File: src/rtl/loop_seq_pkg.sv
// Shared definitions for the loop counter sequencer: FSM state encoding and default counter width.
package loop_seq_pkg;

  localparam int LOOP_SEQ_WIDTH_DEFAULT = 4;

  typedef enum logic [1:0] {
    IDLE = 2'd0,
    LOAD = 2'd1,
    RUN  = 2'd2,
    DONE = 2'd3
  } loop_state_e;

endpackage

File: src/rtl/loop_counter_seq.sv
// Do-while loop counter: presents one counter value per beat over a valid/ready
// handshake, from init+1 up to a captured limit, with abort and a completion pulse.
//
//   state | meaning
//   IDLE  | waiting for start; init/limit captured on acceptance
//   LOAD  | first increment of the counter (body always runs once)
//   RUN   | cnt offered downstream; advance or finish on each accepted beat
//   DONE  | one-cycle done pulse, then back to IDLE
module loop_counter_seq
  import loop_seq_pkg::*;
#(
  parameter int WIDTH = LOOP_SEQ_WIDTH_DEFAULT
) (
  input  logic             clk,
  input  logic             rst_n,
  input  logic             start,
  input  logic [WIDTH-1:0] init,
  input  logic [WIDTH-1:0] limit,
  input  logic             abort,
  output logic [WIDTH-1:0] cnt,
  output logic             cnt_valid,
  input  logic             cnt_ready,
  output logic             busy,
  output logic             done,
  output logic [WIDTH-1:0] final_cnt
);

  loop_state_e      r_state;
  loop_state_e      w_state_nxt;
  logic [WIDTH-1:0] r_counter;
  logic [WIDTH-1:0] r_limit;
  logic [WIDTH-1:0] r_final;
  logic             w_start_acc;
  logic             w_beat_acc;
  logic             w_more;

  always_comb begin
    w_start_acc = 1'b0;
    w_beat_acc  = 1'b0;
    w_more      = 1'b0;
    w_state_nxt = r_state;
    w_start_acc = (r_state == IDLE) && start && !abort;
    // abort takes priority over a beat that would otherwise be accepted
    w_beat_acc  = (r_state == RUN) && cnt_ready && !abort;
    w_more      = (r_counter < r_limit);
    case (r_state)
      IDLE: if (w_start_acc) w_state_nxt = LOAD;
      LOAD: w_state_nxt = abort ? IDLE : RUN;
      RUN: begin
        if (abort) begin
          w_state_nxt = IDLE;
        end else if (w_beat_acc && !w_more) begin
          w_state_nxt = DONE;
        end
      end
      DONE: w_state_nxt = IDLE;
      default: w_state_nxt = IDLE;
    endcase
  end

  always_ff @(posedge clk or negedge rst_n) begin
    if (!rst_n) begin
      r_state   <= IDLE;
      r_counter <= '0;
      r_limit   <= '0;
      r_final   <= '0;
    end else begin
      r_state <= w_state_nxt;
      case (r_state)
        IDLE: begin
          if (w_start_acc) begin
            r_counter <= init;
            r_limit   <= limit;
          end
        end
        LOAD: begin
          if (!abort) r_counter <= WIDTH'(r_counter + 1'b1);
        end
        RUN: begin
          if (w_beat_acc) begin
            if (w_more) r_counter <= WIDTH'(r_counter + 1'b1);
            else        r_final   <= r_counter;
          end
        end
        default: ;
      endcase
    end
  end

  assign cnt       = r_counter;
  assign cnt_valid = (r_state == RUN);
  assign busy      = (r_state != IDLE);
  assign done      = (r_state == DONE) && !abort;
  assign final_cnt = r_final;

endmodule

File: config.mk
export PLATFORM = ihp-sg13g2
export DESIGN_NAME = loop_counter_seq
export DESIGN_NICKNAME = d
export VERILOG_FILES = /design/src/rtl/loop_seq_pkg.sv /design/src/rtl/loop_counter_seq.sv
export SDC_FILE = /design/constraint.sdc
export NUM_CORES = 1
export LEC_CHECK = 0
export ABC_AREA = 1
export BUFFER_PORTS_ARGS = -buffer_cell sg13g2_buf_2
export CORE_MARGIN = 24
export CORE_UTILIZATION = 35
export DETAILED_ROUTE_END_ITERATION = 6
export PLACE_DENSITY_LB_ADDON = 0.15
export SLEW_MARGIN = 0
export SYNTH_ARGS = -nofsm -noshare
export SYNTH_HDL_FRONTEND = slang
export SYNTH_SLANG_ARGS = --single-unit
File: constraint.sdc
create_clock -name clk -period 1.56 [get_ports clk]
set_input_delay 0 -clock clk [delete_from_list [all_inputs] [get_ports clk]]
set_output_delay 0 -clock clk [all_outputs]
set_load 0.02 [all_outputs]
==> results of run 1 <==
-- registers in the layout, indices dropped and copies added, names as in the netlist --
register   count
r_limit        4
final_cnt      4
cnt            4
r_state        2
-- cell families (layout without fill, tap and decap cells) --
logic type | after synthesis | in the layout | share of synthesized area
DFF | 14 | 14 | 0.487
and+or+nand+nor | 52 | 52 | 0.308
AOI/OAI and AO/OA | 11 | 11 | 0.0709
xor gates and xnor gates | 3 | 3 | 0.0309
buffers and inverters | 12 | 45 | 0.0515
muxes | 4 | 4 | 0.0515
-- how the worst max path moves through the flow --
stage | to | slack, ns | depth (start not counted)
floorplan | r_state[0] | 0.64 | 9
CTS | final_cnt[2] | 0.51 | 10
global route | final_cnt[2] | 0.35 | 10
global placement | final_cnt[2] | 0.55 | 8
detailed placement | final_cnt[2] | 0.54 | 10
finish | final_cnt[2] | 0.51 | 10
-- cells in the mapped netlist, types with 2 or more instances --
| cell type | number |
|---|---|
| nand2_1 | 24 |
| dfrbpq_1 | 14 |
| inv_1 | 10 |
| nand3_1 | 10 |
| nor2_1 | 8 |
| o21ai_1 | 8 |
| mux2_1 | 4 |
| a21oi_1 | 3 |
| nand2_2 | 3 |
| xor2_1 | 3 |
| and2_1 | 2 |
| nand2b_1 | 2 |
| nor3_2 | 2 |
-- power groups by stage --
| stage | clock [uW] | combinational [uW] | sequential (uW) |
|---|---|---|---|
| floorplan | 0 | 419 | 861 |
| CTS | 116 | 667 | 829 |
| global placement | 0 | 648 | 837 |
| detailed placement | 0 | 660 | 839 |
| global route | 123 | 745 | 848 |
| finish | 111 | 662 | 825 |
-- per-stage QoR --
step / instances / area (sq um) / worst slack, ns / hold slack (ns)
CTS: 128 / 1710 / 0.507 / 0.000864
detailed placement: 122 / 1640 / 0.541 / 0.157
floorplan: 96 / 1410 / 0.639 / 0.0559
global route: 129 / 1730 / 0.350 / 0.00863
global placement: 122 / 1640 / 0.545 / 0.147
finish: 129 / 1730 / 0.512 / 0.00738
-- metal layers --
metal / GRT usage / share of wire
Metal5: 0 / 0
Metal4: 0 / 0.0098
Metal3: 0.0521 / 0.44
Metal2: 0.0860 / 0.55
-- worst max-delay path: cells and delay by family, from the launching register on --
kind                   cells  cell delay (ns)
AOI/OAI and AO/OA          1             0.05
buffers and inverters      2             0.25
DFF                        1             0.25
and+or+nand+nor            7             0.38
-- final cells by class --
type                            instances  area (sq um)
Sequential cell                        14           686
Fill cell                             249          2100
Clock buffer                            3          27.2
Multi-Input combinational cell         70           650
Inverter                               12          72.6
Timing Repair Buffer                   30           296
==> impl_metrics.ini, run 1 <==
[status]
outcome = finished clean

[clock_tree]
cts_htree_levels = 1
ctsHoldBuffers = 3
cts_buffers = 3
clk_pin_slew_ns = 0.08
cts_resized = 0
clock_tree.buffer_depth = 2
cts_setup_buffers = 0
clock-sinks = 14
cts_tree = done
cts-root-buf = buf_2
clk_latency_ns = 0.18

[logic_synthesis]
synth_top_cell_area_share = 0.487
ys_ff_latch = 14
synth.area.top_cells = dfrbpq_1 (49%), nand2_1 (12%), nand3_1 (6.4%)
avgSynthCellArea_sq_um = 14.7
syn_nets = 109
netlist_instances = 96
synth_seq_area_share = 0.487
netlist_area_sq_um = 1410
yosys_warnings = 1
yosysTopAreaCell = dfrbpq_1
synth-main-ff-cell = dfrbpq_1
synth_cell_types = 16

[sta]
fin_skew_ns = 0.00358
fin_crit_sh = 0.672
slew_viol_final = 0
grt_setup_unrepaired = no
setup_violations = 0
layout_min_cycle_time_ns = 1.05
drv_fanout = 0
hold_viol = 0
fin_setup_tns_ns = 0
worst_pin_slew_ns = 0.303
maxSlewHeadroom = 0.879
max_freq_mhz = 954

[placed_design]
portBuffers = 23
place_congestion = 0.494
dp_hpwl_microns = 2370

[setup_path]
crit_slowest_cell = dfrbpq_1
cpMostUsedCell = nand2_1
ff2ff_path_depth = 10
r2r-start = cnt[1]
crit_path_end_kind = flip-flop
worstSetupPathType = flip-flop to flip-flop
crit_chain = inv_1, nand2_1, nand2_1, nand2_1, nand2_1, nand2_1, nand2_2, buf_1, nand2_1, o21ai_1
worstPathArrival_ns = 1.10
crit_path_start = cnt[1]
cp_slowest_stage_delay_ns = 0.25
timing.rr.end = final_cnt[2]
required_ns = 1.61
start_kind = flip-flop
cp_max_fo = 8
reg2reg_setup_slack_ns = 0.51

[grt]
grt_overflow = 0
grt.total_usage = 0.0335
antenna_found_initial = 0
grt_pass1_wl_microns = 4570
grt_pass1_vias = 743
grt_start_max_net_pins = 9

[drt]
routed_wl_microns = 2870
viasPerCell = 5.43
wl_metal4_microns = 28
drt_iter0_markers = 46
vias = 700
wl_metal2_microns = 1590
postRouteAntennaNets = 0
first_pass_iters = 4
dr_wl_metal3_microns = 1260
wl_per_cell_microns = 22.3
drc = 0

[finish]
final_nets = 144
final_common_cell = buf_2
num_antenna_cells = 0
fin_util = 0.452
final_cell_mix = buf_2 (26), nand2_1 (24), dfrbpq_1 (14)
drive_above_1_share = 0.256
syn_to_final_growth_pct = 22.9

[pwr]
power_density_nw_per_um2 = 923
p_sw_frac = 0.354
pwr-share-seq = 0.516
peakVddDrop_uv = 6520
internal_power_uw = 1030
combPwrFrac = 0.414
p_leak_uw = 0.137
p_clk_frac = 0.069
power.switching_uw = 566
total_power_uw = 1600

[min_path]
hp-class = input pin to flip-flop
hold_depth = 2
hold_end = r_limit[2]
hold_start = limit[2]

[floorplanning]
dieWidth_microns = 111
dieArea_sq_um = 12400
core_area_sq_um = 3830
ios = 24
num_rows = 16
nWellTaps = 0
die_h_microns = 111
start_util = 0.367

[run]
maxCapViolations = 0
No activity file was read; power rests on OpenSTA's default activity.
==> run 2: changes to the inputs <==
--- a/config.mk
+++ b/config.mk
@@ -5,7 +5,7 @@
 export SDC_FILE = /design/constraint.sdc
 export NUM_CORES = 1
 export LEC_CHECK = 0
-export ABC_AREA = 1
+export ABC_AREA = 0
 export BUFFER_PORTS_ARGS = -buffer_cell sg13g2_buf_2
 export CORE_MARGIN = 24
 export CORE_UTILIZATION = 35
==> constraint.sdc (replaced) <==
create_clock -name clk -period 0.9 [get_ports clk]
set_input_delay 0 -clock clk [delete_from_list [all_inputs] [get_ports clk]]
set_output_delay 0 -clock clk [all_outputs]
set_load 0.02 [all_outputs]
==> run 2 against run 1 <==
Net effect:
- combinational power up 57%
- the run now ends with negative setup slack unresolved
- clock skew about the same
- count of clock-buffer cells in the layout up 1
==> impl_metrics.ini, run 2 <==
[logic_synthesis]
yosysTopAreaCell = dfrbpq_1
syn_nets = 90
netlist_instances = 77
synth_top_cell_area_share = 0.498
yosysMostFrequentCell = dfrbpq_1
avgSynthCellArea_sq_um = 17.9
synth-main-ff-cell = dfrbpq_1
netlist_area_sq_um = 1380
synth_commonest_cells = dfrbpq_1 (14), o21ai_1 (9), mux2_1 (7), nand2_1 (7)
ys_ff_latch = 14
yosys_warnings = 1
synth_cell_types = 23
synth.area.top_cells = dfrbpq_1 (50%), mux2_1 (9.2%), o21ai_1 (5.9%)
synth_seq_area_share = 0.498

[clock_tree]
clk_pin_slew_ns = 0.08
cts_tree = done
cts_buffers = 3
clock_tree.buffer_depth = 2
clock-sinks = 14
cts-root-buf = buf_2
cts_htree_levels = 1
clk_latency_ns = 0.18

[finish]
final_cell_mix = buf_2 (31), buf_1 (27), dfrbpq_1 (11)
drive_above_1_share = 0.279
syn_to_final_growth_pct = 40.2
num_antenna_cells = 0
final_common_cell = buf_2
final_nets = 154

[setup_path]
required_ns = 0.98
start_kind = flip-flop
cp_max_fo = 4
worstSetupPathType = flip-flop to flip-flop
crit_path_end_kind = flip-flop
worstPathArrival_ns = 1.23

[sta]
worst_slack_ns = -0.253
max_freq_mhz = 868
grt_setup_unrepaired = yes
drv_fanout = 0
worst_pin_slew_ns = 0.198
fin_skew_ns = 0.00392
layout_min_cycle_time_ns = 1.15
hold_viol = 0
fin_crit_sh = 1.28
maxSlewHeadroom = 0.921
slew_viol_final = 0
setup_violations = 9

[placed_design]
portBuffers = 23
pre_cts_ws_ns = -0.221
place_congestion = 0.501
dp_hpwl_microns = 2430

[grt]
grt_overflow = 0
grt_pass1_wl_microns = 4800
grt_pass1_vias = 778
grt_start_max_net_pins = 9
antenna_found_initial = 0
grt.total_usage = 0.0367

[run]
maxCapViolations = 0

[pwr]
p_leak_uw = 0.110
power_density_nw_per_um2 = 1300
peakVddDrop_uv = 6170
total_power_uw = 2500

[floorplanning]
num_rows = 15
dieWidth_microns = 111
nWellTaps = 0
die_h_microns = 111
ios = 24
dieArea_sq_um = 12300
core_area_sq_um = 3540
start_util = 0.389

[drt]
postRouteAntennaNets = 0
viasPerCell = 5.11
wl_per_cell_microns = 21.8
vias = 715
drt_iter0_markers = 49
first_pass_iters = 4
routed_wl_microns = 3050
drc = 0

[min_path]
hp-class = input pin to flip-flop

[status]
violations = negative setup slack
outcome = finished with violations
run 2: worst paths after layout:
| path | from | slack (ns) | cells after the start | to |
|---|---|---|---|---|
| max | cnt[2] | -0.25 | 5 | final_cnt[2] |
| min | abort | 0.04 | 3 | r_state[1] |
| max reg2reg | cnt[2] | -0.25 | 5 | final_cnt[2] |
| min reg2reg | final_cnt[1] | 0.33 | 1 | final_cnt[1] |
| max in group asynchronous | rst_n | 0.64 | 2 | cnt[3] |
| min in group asynchronous | rst_n | 0.05 | 1 | r_limit[2] |
run 2: timing repair:
item | in CTS | in global routing
gates resized for setup | 2 | 3
setup buffers | 16 | 1
endpoints found under the hold margin | 3 | 1
pin swaps | 10 | 3
endpoints found under the setup margin | 10 | 13
hold buffers | 3 | 1
run 2: logic make-up (layout without fill, tap and decap cells):
| family | Yosys count | count (layout) | synth area share |
|---|---|---|---|
| XOR/XNOR | 3 | 3 | 0.0316 |
| AO/OA/AOI/OAI | 18 | 18 | 0.138 |
| buffers and inverters | 4 | 67 | 0.0290 |
| AND/OR/NAND/NOR | 30 | 30 | 0.196 |
| flip-flops | 14 | 14 | 0.498 |
| multiplexers | 8 | 8 | 0.107 |
run 2: area by class of cell:
cell class | instances | area (sq um)
fillers | 214 | 1610
clock buffers | 4 | 34.5
flip-flops and latches | 14 | 691
repair buffers | 60 | 537
inverters | 3 | 16.3
multi-input cells | 59 | 651
run 2: critical path, cell delays in order (launching register included):
cell and delay (ns):
dfrbpq_2 0.22, or2_1 0.10, a221oi_1 0.20, a22oi_1 0.17
nor2_2 0.15, mux2_2 0.21
run 2: through the flow:
stage / utilization / cell area, sq um / TNS [ns] / hold slack [ns] / std cells
after floorplan: - / 1380 / -1.54 / 0.0559 / 77
after global placement: 0.507 / 1790 / -1.09 / 0.192 / 128
after detailed placement: 0.507 / 1790 / -1.44 / 0.193 / 128
after CTS: 0.539 / 1910 / -1.59 / 0.00384 / 139
after global routing: 0.546 / 1930 / -2.42 / 0.0286 / 140
final: 0.546 / 1930 / -1.78 / 0.0355 / 140
run 2: routing by layer:
metal	GRT usage	up-vias	wire, microns
Metal5	0	-	0
Metal4	0	0	73
Metal3	0.0598	12	1420
Metal2	0.0902	298	1560
Metal1	-	405	-
run 2: power breakdown:
part | total (uW) | internal [uW] | switching (uW)
logic | 1040 | 526 | 519
clock network | 206 | 79.6 | 126
registers | 1250 | 1160 | 93.6
